$ cat config.mk
export PLATFORM = ihp-sg13g2
export DESIGN_NAME = instruction_fetch_unit_flat
export DESIGN_NICKNAME = d
export VERILOG_FILES = /design/src/rtl/instruction_fetch_unit_pkg.sv /design/src/rtl/instruction_fetch_unit_if.sv /design/src/rtl/instruction_fetch_unit_fetch_next_pc.sv /design/src/rtl/instruction_fetch_unit.sv /design/src/flat_wrapper.sv
export SDC_FILE = /design/constraint.sdc
export NUM_CORES = 1
export LEC_CHECK = 0
export BUFFER_PORTS_ARGS = -buffer_cell sg13g2_buf_4
export CORE_ASPECT_RATIO = 0.6
export CORE_UTILIZATION = 45
export CTS_CLUSTER_DIAMETER = 80
export DETAILED_ROUTE_END_ITERATION = 8
export PLACE_DENSITY = 0.73
export SLEW_MARGIN = 5
export SYNTH_ARGS = -nofsm -noshare
export SYNTH_HDL_FRONTEND = slang
export SYNTH_SLANG_ARGS = --single-unit
export TNS_END_PERCENT = 100
$ cat constraint.sdc
create_clock -name clk -period 1.7 [get_ports clk]
set_input_delay 0.34 -clock clk [delete_from_list [all_inputs] [get_ports clk]]
set_output_delay 0.34 -clock clk [all_outputs]
set_load 0.02 [all_outputs]
$ cat src/rtl/instruction_fetch_unit_pkg.sv
`default_nettype none
// ============================================================================
// Module      : instruction_fetch_unit_pkg
// Description : Shared widths, constants and helpers for the fetch stage.
//               The opcode constants are also used by the decode stage.
// Revision    : 1.0 - initial release
// ============================================================================
package instruction_fetch_unit_pkg;

    localparam int WORD_W = 32;
    localparam int JIDX_W = 26;

    localparam logic [WORD_W-1:0] NOP_WORD = 32'h0;

    localparam logic [5:0] OP_J   = 6'b000010;
    localparam logic [5:0] OP_BEQ = 6'b000100;

    // The jump index is already a word address, so it replaces the low bits
    // of PC+1 directly with no shift.
    function automatic logic [WORD_W-1:0] make_jump_addr(
        input logic [WORD_W-1:0] pc_plus1,
        input logic [JIDX_W-1:0] jump_index
    );
        return {pc_plus1[WORD_W-1:JIDX_W], jump_index};
    endfunction

endpackage : instruction_fetch_unit_pkg
`default_nettype wire

$ cat src/rtl/instruction_fetch_unit_if.sv
`default_nettype none
// ============================================================================
// Module      : instruction_fetch_unit_if
// Description : Instruction-memory bus, redirect controls from later stages
//               and the IF/ID register outputs of the fetch unit.
//   master : fetch unit (drives pc_out, ifid_*, fetch_fault)
//   slave  : memory / pipeline side (drives ins_in, stall, flush, redirects)
// Revision    : 1.0 - initial release
// ============================================================================
interface instruction_fetch_unit_if;
    import instruction_fetch_unit_pkg::*;

    // Instruction memory bus
    logic [WORD_W-1:0] pc_out;
    logic [WORD_W-1:0] ins_in;

    // Control from later pipeline stages
    logic              stall;
    logic              flush;
    logic              branch_taken;
    logic [WORD_W-1:0] branch_target;
    logic              jump;
    logic [JIDX_W-1:0] jump_index;

    // IF/ID pipeline register and status
    logic [WORD_W-1:0] ifid_ins;
    logic [WORD_W-1:0] ifid_pc_plus1;
    logic              ifid_valid;
    logic              fetch_fault;

    modport master (
        output pc_out,
        input  ins_in,
        input  stall,
        input  flush,
        input  branch_taken,
        input  branch_target,
        input  jump,
        input  jump_index,
        output ifid_ins,
        output ifid_pc_plus1,
        output ifid_valid,
        output fetch_fault
    );

    modport slave (
        input  pc_out,
        output ins_in,
        output stall,
        output flush,
        output branch_taken,
        output branch_target,
        output jump,
        output jump_index,
        input  ifid_ins,
        input  ifid_pc_plus1,
        input  ifid_valid,
        input  fetch_fault
    );

endinterface : instruction_fetch_unit_if
`default_nettype wire

$ cat src/rtl/instruction_fetch_unit_fetch_next_pc.sv
`default_nettype none
// ============================================================================
// Module      : fetch_next_pc
// Description : Combinational next-PC selector.
//   i_pc            current PC (word address)
//   i_branch_taken  branch resolved taken, i_branch_target its word address
//   i_jump          J-type jump decoded, i_jump_index instruction bits [25:0]
//   i_stall         hold the PC
//   o_next_pc       PC to load at the next edge
//   o_pc_plus1      i_pc + 1 (wraps modulo 2^32)
// Revision    : 1.0 - initial release
// ============================================================================
module fetch_next_pc
    import instruction_fetch_unit_pkg::*;
(
    input  wire logic [WORD_W-1:0] i_pc,
    input  wire logic              i_branch_taken,
    input  wire logic [WORD_W-1:0] i_branch_target,
    input  wire logic              i_jump,
    input  wire logic [JIDX_W-1:0] i_jump_index,
    input  wire logic              i_stall,
    output logic      [WORD_W-1:0] o_next_pc,
    output logic      [WORD_W-1:0] o_pc_plus1
);

    logic [WORD_W-1:0] w_pc_plus1;
    logic [WORD_W-1:0] w_jump_addr;

    assign w_pc_plus1  = i_pc + 32'd1;
    assign w_jump_addr = make_jump_addr(w_pc_plus1, i_jump_index);
    assign o_pc_plus1  = w_pc_plus1;

    // The branch is the older instruction, so it wins over a jump in the
    // same cycle; both redirects override a stall. Flush never moves the PC
    // differently from the normal path, so it is not an input here.
    always_comb begin
        o_next_pc = w_pc_plus1;
        if (i_branch_taken) begin
            o_next_pc = i_branch_target;
        end else if (i_jump) begin
            o_next_pc = w_jump_addr;
        end else if (i_stall) begin
            o_next_pc = i_pc;
        end
    end

endmodule : fetch_next_pc
`default_nettype wire

$ cat src/rtl/instruction_fetch_unit.sv
`default_nettype none
// ============================================================================
// Module      : instruction_fetch_unit
// Description : Fetch stage. Owns the PC, presents it to instruction memory,
//               captures the returned word into the IF/ID register and
//               applies stall, flush and branch/jump redirects.
//   clk  : sole clock, rising edge
//   rst  : synchronous active-high reset
//   bus  : instruction_fetch_unit_if.master - memory bus, pipeline controls,
//          IF/ID outputs and sticky fetch_fault
// Parameters:
//   RESET_PC  : word address loaded into the PC on reset
//   MEM_DEPTH : number of words in instruction memory (valid 0..MEM_DEPTH-1)
// Revision    : 1.0 - initial release
// ============================================================================
module instruction_fetch_unit
    import instruction_fetch_unit_pkg::*;
#(
    parameter logic [31:0] RESET_PC  = 32'd0,
    parameter int          MEM_DEPTH = 10240
) (
    input  wire logic                clk,
    input  wire logic                rst,
    instruction_fetch_unit_if.master bus
);

    // One extra bit so a depth of 2^32 would still compare correctly.
    localparam logic [WORD_W:0] c_mem_depth = (WORD_W+1)'(MEM_DEPTH);

    logic [WORD_W-1:0] pc_q,            pc_d;
    logic [WORD_W-1:0] ifid_ins_q,      ifid_ins_d;
    logic [WORD_W-1:0] ifid_pc_plus1_q, ifid_pc_plus1_d;
    logic              ifid_valid_q,    ifid_valid_d;
    logic              fetch_fault_q,   fetch_fault_d;

    logic [WORD_W-1:0] w_pc_plus1;
    logic              w_in_range;
    logic [WORD_W-1:0] w_fetch_word;

    fetch_next_pc u_fetch_next_pc (
        .i_pc            (pc_q),
        .i_branch_taken  (bus.branch_taken),
        .i_branch_target (bus.branch_target),
        .i_jump          (bus.jump),
        .i_jump_index    (bus.jump_index),
        .i_stall         (bus.stall),
        .o_next_pc       (pc_d),
        .o_pc_plus1      (w_pc_plus1)
    );

    assign w_in_range   = ({1'b0, pc_q} < c_mem_depth);
    // Out-of-range reads return whatever the memory drives; never let that
    // reach decode.
    assign w_fetch_word = w_in_range ? bus.ins_in : NOP_WORD;

    always_comb begin
        ifid_ins_d      = ifid_ins_q;
        ifid_pc_plus1_d = ifid_pc_plus1_q;
        ifid_valid_d    = ifid_valid_q;
        fetch_fault_d   = fetch_fault_q;

        if (bus.branch_taken || bus.jump || (!bus.stall && bus.flush)) begin
            // Redirect or flush: the word fetched this cycle is wrong-path.
            ifid_ins_d      = NOP_WORD;
            ifid_pc_plus1_d = '0;
            ifid_valid_d    = 1'b0;
        end else if (!bus.stall) begin
            ifid_ins_d      = w_fetch_word;
            ifid_pc_plus1_d = w_pc_plus1;
            ifid_valid_d    = w_in_range;
            if (!w_in_range) begin
                fetch_fault_d = 1'b1;
            end
        end
    end

    always_ff @(posedge clk) begin
        if (rst) begin
            pc_q            <= RESET_PC;
            ifid_ins_q      <= NOP_WORD;
            ifid_pc_plus1_q <= '0;
            ifid_valid_q    <= 1'b0;
            fetch_fault_q   <= 1'b0;
        end else begin
            pc_q            <= pc_d;
            ifid_ins_q      <= ifid_ins_d;
            ifid_pc_plus1_q <= ifid_pc_plus1_d;
            ifid_valid_q    <= ifid_valid_d;
            fetch_fault_q   <= fetch_fault_d;
        end
    end

    assign bus.pc_out        = pc_q;
    assign bus.ifid_ins      = ifid_ins_q;
    assign bus.ifid_pc_plus1 = ifid_pc_plus1_q;
    assign bus.ifid_valid    = ifid_valid_q;
    assign bus.fetch_fault   = fetch_fault_q;

endmodule : instruction_fetch_unit
`default_nettype wire

$ cat src/flat_wrapper.sv
// flat-port wrapper written by rule: the top's interface ports become plain ports
module instruction_fetch_unit_flat import instruction_fetch_unit_pkg::*;
#(
    parameter logic [31:0] RESET_PC  = 32'd0,
    parameter int          MEM_DEPTH = 10240
)
  (clk, rst, bus_pc_out, bus_ins_in, bus_stall, bus_flush, bus_branch_taken, bus_branch_target, bus_jump, bus_jump_index, bus_ifid_ins, bus_ifid_pc_plus1, bus_ifid_valid, bus_fetch_fault);
  instruction_fetch_unit_if bus_i ();
  input  wire logic clk;
  input  wire logic rst;
  output wire logic [$bits(bus_i.pc_out)-1:0] bus_pc_out;
  input wire logic [$bits(bus_i.ins_in)-1:0] bus_ins_in;
  input wire logic [$bits(bus_i.stall)-1:0] bus_stall;
  input wire logic [$bits(bus_i.flush)-1:0] bus_flush;
  input wire logic [$bits(bus_i.branch_taken)-1:0] bus_branch_taken;
  input wire logic [$bits(bus_i.branch_target)-1:0] bus_branch_target;
  input wire logic [$bits(bus_i.jump)-1:0] bus_jump;
  input wire logic [$bits(bus_i.jump_index)-1:0] bus_jump_index;
  output wire logic [$bits(bus_i.ifid_ins)-1:0] bus_ifid_ins;
  output wire logic [$bits(bus_i.ifid_pc_plus1)-1:0] bus_ifid_pc_plus1;
  output wire logic [$bits(bus_i.ifid_valid)-1:0] bus_ifid_valid;
  output wire logic [$bits(bus_i.fetch_fault)-1:0] bus_fetch_fault;
  assign bus_pc_out = bus_i.pc_out;
  assign bus_i.ins_in = bus_ins_in;
  assign bus_i.stall = bus_stall;
  assign bus_i.flush = bus_flush;
  assign bus_i.branch_taken = bus_branch_taken;
  assign bus_i.branch_target = bus_branch_target;
  assign bus_i.jump = bus_jump;
  assign bus_i.jump_index = bus_jump_index;
  assign bus_ifid_ins = bus_i.ifid_ins;
  assign bus_ifid_pc_plus1 = bus_i.ifid_pc_plus1;
  assign bus_ifid_valid = bus_i.ifid_valid;
  assign bus_fetch_fault = bus_i.fetch_fault;
  instruction_fetch_unit #(.RESET_PC(RESET_PC), .MEM_DEPTH(MEM_DEPTH)) u_core (.clk(clk), .rst(rst), .bus(bus_i));
endmodule
==> results.py, run 1 <==
metrics = {
    "sta": {
        "finClkSkew_ns": 0.00972,
        "fanout_violations": 1,
        "period_minus_slack_ns": 1.63,
        "hold_viol_final": 0,
        "fmax_ghz": 0.614,
        "setup_slack_ns": 0.0708,
        "worstMarginPinSlew_ns": 0.312,
        "finalSetupViolations": 0,
        "worst_slew_margin_rel_pct": 87.6,
        "slew_viol_final": 0,
        "setup_tns_ns": 0,
        "rsz0062_at_grt": "no",
        "min_period_over_period_pct": 95.8,
    },
    "cells_and_area": {
        "nets": 1087,
        "final_common_cell": "buf_4",
        "regArea_mm2": 0.00480,
        "fin_cells": 1003,
        "diodes": 0,
        "syn_to_final_growth_pct": 40.7,
        "multiInputGateArea_mm2": 0.00476,
        "drive_gt1_share_pct": 22.8,
        "fillCellCount": 1143,
        "final_cell_mix": "buf_4, dfrbpq_1, tiehi",
    },
    "routing": {
        "wl_per_cell_um": 28.9,
        "drt-initial-drc-count": 397,
        "drc": 0,
        "vias": 5842,
        "wl_um": 29000,
        "via_per_inst": 5.82,
        "dr.pass1.iters": 5,
        "ant_nets": 0,
    },
    "worst_setup_path": {
        "worst_ep_arrival_time_ns": 1.78,
        "crit_family": "simple AND/OR/NAND/NOR gates",
        "max_stage_delay_ns": 0.31,
        "cp-end-kind": "register",
        "start_kind": "register",
        "path_buf_inv": 1,
        "cp_cell_sequence": "and4_1 -> nand4_1 -> buf_1 -> nor4_2 -> o21ai_1 -> a221oi_1",
        "path_class": "reg -> reg",
        "cp_max_fo": 8,
        "cp_slowest_cell": "nor4_2",
        "cp_data_required_time_ns": 1.85,
    },
    "yosys": {
        "seq_area_frac_synth_pct": 45.8,
        "yosys_warnings": 1,
        "synth_top_area_share_pct": 45.8,
        "avgSynthCellArea_um2": 15.7,
        "synth_area_leaders": "dfrbpq_1, a21oi_1, o21ai_1, a22oi_1, nor2_1",
        "synth-seq-cells": 98,
        "postSynthCellCount": 666,
        "synth_cell_types": 31,
        "yosys_most_used_dff": "dfrbpq_1",
        "synth_area_mm2": 0.0105,
        "yosysTopAreaCell": "dfrbpq_1",
    },
    "power_and_ir_drop": {
        "p_leak_nw": 572,
        "p_per_area_mw_per_mm2": 411,
        "total_power_mw": 6.06,
        "ir_drop_mv": 13.7,
    },
    "clock_network": {
        "cts_tree": "done",
        "clk_path_buf_depth": 2,
        "cts-root-buf": "buf_8",
        "clock_sinks": 98,
        "cts_hold_buf": 0,
        "clk_latency_ns": 0.30,
        "clkTransAtPathRegs_ns": 0.03,
        "cts_buffers": 17,
        "cts_htree_levels": 4,
    },
    "placement": {
        "placedCellCount": 971,
        "routabilityCongestion": 0.572,
        "pre_cts_slack_ns": 0.0998,
        "port-buffer-count": 193,
        "dp_hpwl_um": 24200,
    },
    "global_routing": {
        "grt_max_degree": 17,
        "grt.total_usage_pct": 10.8,
        "antenna_found_initial": 0,
        "overflow": 0,
        "grt_pass1_wl_um": 44200,
        "grt_pass1_vias": 6158,
    },
    "floorplanning": {
        "initial_core_util_pct": 47.0,
        "dieHeight_um": 153,
        "design.core.area_mm2": 0.0223,
        "die-width_um": 232,
        "die_area_mm2": 0.0355,
        "tapCellCount": 0,
        "num_io_pins": 194,
        "num_rows": 30,
    },
    "outcome": {
        "status": "finished, violations left",
        "violations": "fanout limit",
    },
    "job": {
        "drv_cap": 0,
    },
    "min_path": {
        "worstHoldPathType": "in -> reg",
    },
}
[logic make-up after synthesis]
logic type	synth area share, %
buf+inv	8.77
mux	1.39
other cells	0.0693
compound gates	16.9
xor+xnor	4.02
simple gates	23.0
flops	45.8
[state kept, by name, indices dropped and copies added (netlist names)]
| signal | cells |
|---|---|
| u_core.bus.pc_out | 32 |
| u_core.bus.ifid_ins | 32 |
| u_core.bus.ifid_valid | 1 |
| u_core.bus.fetch_fault | 1 |
| u_core.bus.ifid_pc_plus1 | 32 |
[cells in the mapped netlist (all sizes together) (10+ instances only)]
master   n
nor2    65
a21oi   58
buf     72
nand3   25
a22oi   44
nor4    16
nand2   36
nor3    18
dfrbpq  98
nand4   14
o21ai   58
xnor2   24
a221oi  11
inv     23
and3    10
nor2b   36
[per-layer routing]
metal	GRT usage, %	vias up	wire length, µm
Metal5	0.0291	-	135
Metal4	0.521	19	1230
Metal3	18.4	192	13600
Metal2	25.0	2644	14100
Metal1	-	2987	-
[report_power, final]
group	internal [mW]	total, mW	switching [mW]
Sequential	3.20	3.26	0.0607
Clock	1.43	2.17	0.737
Combinational	0.297	0.626	0.329
[metrics by stage]
stage	cell area (µm²)	utilization (%)	hold slack, ns
finish	14700	66.2	0.189
global route	14700	66.2	0.172
global placement	13900	62.4	0.292
floorplan	11200	-	0.325
CTS	14700	66.1	0.169
detailed placement	13900	62.4	0.310
[worst register-to-register path, stage by stage (launching register included)]
cell      delay, ns
dfrbpq_1       0.29
and4_1         0.24
nand4_1        0.12
buf_1          0.22
nor4_2         0.31
o21ai_1        0.14
a221oi_1       0.18
[final timing paths]
kind	from	endpoint	slack [ns]	cells past startpoint
max	u_core.bus.pc_out[0]	u_core.bus.pc_out[19]	0.07	6
min	rst	u_core.bus.pc_out[31]	0.19	2
max reg2reg	u_core.bus.pc_out[0]	u_core.bus.pc_out[19]	0.07	6
min reg2reg	u_core.bus.fetch_fault	u_core.bus.fetch_fault	0.32	2
[layout make-up]
type                       count  area share (%)
inverter                      23           0.850
clock buffer                  17            5.09
clock inverter                14           0.517
sequential                    98            32.6
tie                           98            4.83
timing repair buffer         281            23.9
multi-input combinational    472            32.3
[timing repair]
| action | in CTS | in global routing |
|---|---|---|
| endpoints found under the setup margin | 0 | 11 |
| gates resized for setup | 0 | 1 |
| endpoints found under the hold margin | 0 | 0 |
| setup buffers | 0 | 1 |
Note: power is estimated with default switching activity, not from simulation.
==> run 2: changes to the inputs <==
- BUFFER_PORTS_ARGS: -buffer_cell sg13g2_buf_4 -> default
- DONT_BUFFER_PORTS: default -> 1
- PLACE_DENSITY: 0.73 -> 0.63
==> results.py, run 2 (synthesized netlist as in run 1, its figures left out) <==
metrics = {
    "outcome": {
        "status": "finished, violations left",
        "violations": "fanout limit",
    },
    "cells_and_area": {
        "nets": 888,
        "diodes": 0,
        "fillCellCount": 1291,
        "regArea_mm2": 0.00480,
        "drive_gt1_share_pct": 4.10,
        "syn_to_final_growth_pct": 13.1,
        "fin_cells": 804,
        "post-route-util_pct": 53.2,
        "final_cell_mix": "dfrbpq_1, tiehi, buf_1",
        "multiInputGateArea_mm2": 0.00475,
    },
    "clock_network": {
        "cts_htree_levels": 4,
        "cts_resized": 0,
        "clk_path_buf_depth": 2,
        "clock_sinks": 98,
        "cts_buffers": 17,
        "cts_tree": "done",
        "clkTransAtPathRegs_ns": 0.03,
        "clk_latency_ns": 0.30,
        "cts-root-buf": "buf_8",
        "cts_setup_buffers": 0,
        "cts_hold_buf": 0,
    },
    "routing": {
        "wl_um": 27400,
        "ant_nets": 0,
        "vias": 5097,
        "dr.pass1.iters": 5,
        "drt-initial-drc-count": 314,
        "wl_per_cell_um": 34.1,
        "via_per_inst": 6.34,
        "drc": 0,
    },
    "min_path": {
        "worstHoldPathType": "in -> reg",
    },
    "placement": {
        "routabilityCongestion": 0.528,
        "dp_hpwl_um": 21900,
        "placedCellCount": 773,
        "port-buffer-count": 0,
    },
    "power_and_ir_drop": {
        "p_int_mw": 4.77,
        "p_clk_share_pct": 37.5,
        "p_leak_nw": 697,
        "switching_power_mw": 1.06,
        "seq_power_share_pct": 55.8,
        "total_power_mw": 5.83,
        "sw_frac_of_total_pct": 18.2,
        "p_per_area_mw_per_mm2": 493,
        "pwr-share-comb_pct": 6.7,
        "ir_drop_mv": 15.4,
    },
    "floorplanning": {
        "die-width_um": 232,
        "tapCellCount": 0,
        "num_rows": 30,
        "initial_core_util_pct": 47.0,
        "design.core.area_mm2": 0.0223,
        "die_area_mm2": 0.0355,
        "dieHeight_um": 153,
        "num_io_pins": 194,
    },
    "global_routing": {
        "antenna_found_initial": 0,
        "grt.total_usage_pct": 10.2,
        "grt_max_degree": 100,
        "overflow": 0,
        "grt_pass1_wl_um": 40700,
        "grt_pass1_vias": 5253,
    },
    "sta": {
        "rsz0062_at_grt": "no",
        "setup_tns_ns": 0,
        "worstMarginPinSlew_ns": 0.361,
        "slew_viol_final": 0,
        "period_minus_slack_ns": 1.50,
        "fmax_ghz": 0.667,
        "worst_slew_margin_rel_pct": 85.6,
        "fanout_violations": 1,
        "finClkSkew_ns": 0.00991,
        "finalSetupViolations": 0,
        "min_period_over_period_pct": 88.1,
        "hold_viol_final": 0,
    },
    "worst_setup_path": {
        "path_class": "reg -> reg",
        "cp_max_fo": 5,
        "cp_data_required_time_ns": 1.86,
        "cp-end-kind": "register",
        "worst_ep_arrival_time_ns": 1.66,
        "start_kind": "register",
    },
    "job": {
        "drv_cap": 0,
    },
}
-- run 2: critical path: stages (launching register included) --
cell      delay [ns]
dfrbpq_1        0.29
nand4_1         0.24
nor3_1          0.32
and3_1          0.23
and4_1          0.20
a221oi_1        0.08
-- run 2: worst paths after layout --
path / start / end / slack, ns / cells after the start
setup / recovery: u_core.bus.pc_out[10] / u_core.bus.pc_out[23] / 0.20 / 5
hold / removal: rst / u_core.bus.pc_out[15] / 0.10 / 1
setup reg to reg: u_core.bus.pc_out[10] / u_core.bus.pc_out[23] / 0.20 / 5
hold reg to reg: u_core.bus.pc_out[19] / u_core.bus.pc_out[19] / 0.38 / 2
-- run 2: power by group through the flow --
stage | combinational (mW) | sequential [mW] | clock [mW]
global route | 0.438 | 3.26 | 2.30
global placement | 0.377 | 3.28 | 0
detailed placement | 0.384 | 3.28 | 0
finish | 0.394 | 3.25 | 2.19
CTS | 0.386 | 3.25 | 2.21
floorplan | 0.308 | 3.30 | 0
-- run 2: routing by layer --
layer	GRT usage (%)	wire, µm	part of all wire, %	vias to the layer above
Metal1	-	-	-	2578
Metal2	24.0	13800	50	2410
Metal3	17.4	13100	48	106
Metal4	0.0124	498	1.8	3
Metal5	0	16	0.058	-
-- run 2: through the flow --
stage	instance area, µm²	setup slack (ns)	hold WS [ns]
after floorplan	11200	0.333	0.325
after global placement	11000	0.238	0.354
after detailed placement	11000	0.251	0.365
after CTS	11800	0.206	0.106
after global routing	11800	0.0796	0.0937
final	11800	0.202	0.102
-- run 2: area by class of cell --
class | count | share of cell area, %
clock inverter | 14 | 0.644
inverter | 23 | 1.06
tie | 98 | 6.01
clock buffer | 17 | 6.33
multi-input combinational | 472 | 40.1
sequential | 98 | 40.5
timing repair buffer | 82 | 5.33
==> run 3: changes to the inputs <==
- CORE_UTILIZATION: 45 -> 40
- PLACE_DENSITY: 0.63 -> 0.58
==> results.py, run 3 (synthesized netlist as in run 1, its figures left out) <==
metrics = {
    "sta": {
        "rsz0062_at_grt": "no",
        "worst_slew_margin_rel_pct": 85.8,
        "setup_tns_ns": 0,
        "fmax_ghz": 0.634,
        "slew_viol_final": 0,
        "finClkSkew_ns": 0.00394,
        "min_period_over_period_pct": 92.8,
        "hold_viol_final": 0,
        "fanout_violations": 1,
        "worstMarginPinSlew_ns": 0.357,
        "finalSetupViolations": 0,
        "period_minus_slack_ns": 1.58,
    },
    "clock_network": {
        "cts-root-buf": "buf_8",
        "clock_sinks": 98,
        "cts_resized": 0,
        "cts_setup_buffers": 0,
        "clk_latency_ns": 0.30,
        "cts_tree": "done",
        "cts_buffers": 17,
        "clkTransAtPathRegs_ns": 0.03,
        "cts_hold_buf": 0,
        "clk_path_buf_depth": 2,
        "cts_htree_levels": 4,
    },
    "outcome": {
        "violations": "fanout limit",
        "status": "finished, violations left",
    },
    "global_routing": {
        "grt_pass1_vias": 5229,
        "overflow": 0,
        "grt.total_usage_pct": 9.51,
        "grt_pass1_wl_um": 41300,
        "antenna_found_initial": 0,
        "grt_max_degree": 100,
    },
    "floorplanning": {
        "die-width_um": 244,
        "tapCellCount": 0,
        "design.core.area_mm2": 0.0252,
        "num_io_pins": 194,
        "dieHeight_um": 160,
        "initial_core_util_pct": 41.6,
        "num_rows": 32,
        "die_area_mm2": 0.0391,
    },
    "power_and_ir_drop": {
        "p_int_mw": 4.77,
        "seq_power_share_pct": 55.6,
        "p_per_area_mw_per_mm2": 492,
        "ir_drop_mv": 15.4,
        "pwr-share-comb_pct": 6.9,
        "switching_power_mw": 1.06,
        "p_leak_nw": 882,
        "p_clk_share_pct": 37.5,
        "sw_frac_of_total_pct": 18.2,
    },
    "cells_and_area": {
        "nets": 893,
        "final_cell_mix": "dfrbpq_1, tiehi, buf_1",
        "syn_to_final_growth_pct": 13.2,
        "diodes": 0,
        "post-route-util_pct": 47.1,
        "drive_gt1_share_pct": 4.08,
    },
    "routing": {
        "dr.pass1.iters": 4,
        "drc": 0,
        "ant_nets": 0,
        "wl_per_cell_um": 35.0,
        "vias": 5142,
        "drt-initial-drc-count": 394,
        "via_per_inst": 6.36,
        "wl_um": 28300,
    },
    "worst_setup_path": {
        "worst_ep_arrival_time_ns": 1.74,
        "start_kind": "register",
        "path_class": "reg -> reg",
        "rrSetupSlack_ns": 0.12,
        "cp_max_fo": 8,
        "cp-end-kind": "register",
        "cp_data_required_time_ns": 1.86,
    },
    "job": {
        "drv_cap": 0,
    },
    "placement": {
        "port-buffer-count": 0,
        "dp_hpwl_um": 22600,
        "routabilityCongestion": 0.514,
    },
    "min_path": {
        "worstHoldPathType": "in -> reg",
    },
}
## run 3: changes by cell type in the layout (fill, tap and decap cells not counted)
| cell | change |
|---|---|
| buf_1 | +5 |
| buf_2 | +2 |
| buf_4 | -1 |
| buf_8 | -1 |
## run 3: power groups by stage
stage                     Combinational [mW]  Sequential, mW  Clock (mW)
after floorplan                        0.308            3.30           0
after global placement                 0.391            3.27           0
after detailed placement               0.397            3.27           0
after CTS                              0.400            3.24        2.23
after global routing                   0.448            3.25        2.32
final                                  0.403            3.24        2.19
## run 3: layout make-up
cell class / count / area (µm²)
timing repair buffer: 87 / 648
multi-input combinational: 472 / 4750
tie: 98 / 711
fill: 1506 / 13300
clock inverter: 14 / 76.2
clock buffer: 17 / 749
inverter: 23 / 125
sequential: 98 / 4800
## run 3: path summary, 6_finish.rpt
path	start	endpoint	depth (start not counted)
setup reg to reg	u_core.bus.pc_out[11]	u_core.bus.pc_out[23]	6
hold / removal	rst	u_core.bus.pc_out[15]	1
setup / recovery	u_core.bus.pc_out[11]	u_core.bus.pc_out[23]	6
hold reg to reg	u_core.bus.pc_out[19]	u_core.bus.pc_out[19]	2
## run 3: per-layer routing
layer | vias up | GRT usage (%) | wire length (µm)
Metal1 | 2590 | - | -
Metal2 | 2431 | 21.5 | 14100
Metal3 | 121 | 16.7 | 13500
Metal4 | 0 | 0.199 | 662
Metal5 | - | 0 | 0
## run 3: stage by stage
| step | worst slack, ns | total power, mW | hold slack, ns | cell area, µm² | cells |
|---|---|---|---|---|---|
| floorplan | 0.333 | 3.61 | 0.325 | 11200 | 763 |
| global placement | 0.211 | 3.66 | 0.352 | 11000 | 778 |
| detailed placement | 0.178 | 3.67 | 0.366 | 11000 | 778 |
| CTS | 0.164 | 5.87 | 0.0968 | 11900 | 809 |
| global route | 0.00670 | 6.02 | 0.0891 | 11900 | 809 |
| finish | 0.122 | 5.83 | 0.102 | 11900 | 809 |
## run 3: worst max-delay path: stages, from the launching register on
cell,delay [ns]
dfrbpq_1,0.18
buf_1,0.17
nand4_1,0.25
nor3_1,0.33
and3_1,0.24
and4_1,0.20
a221oi_1,0.08
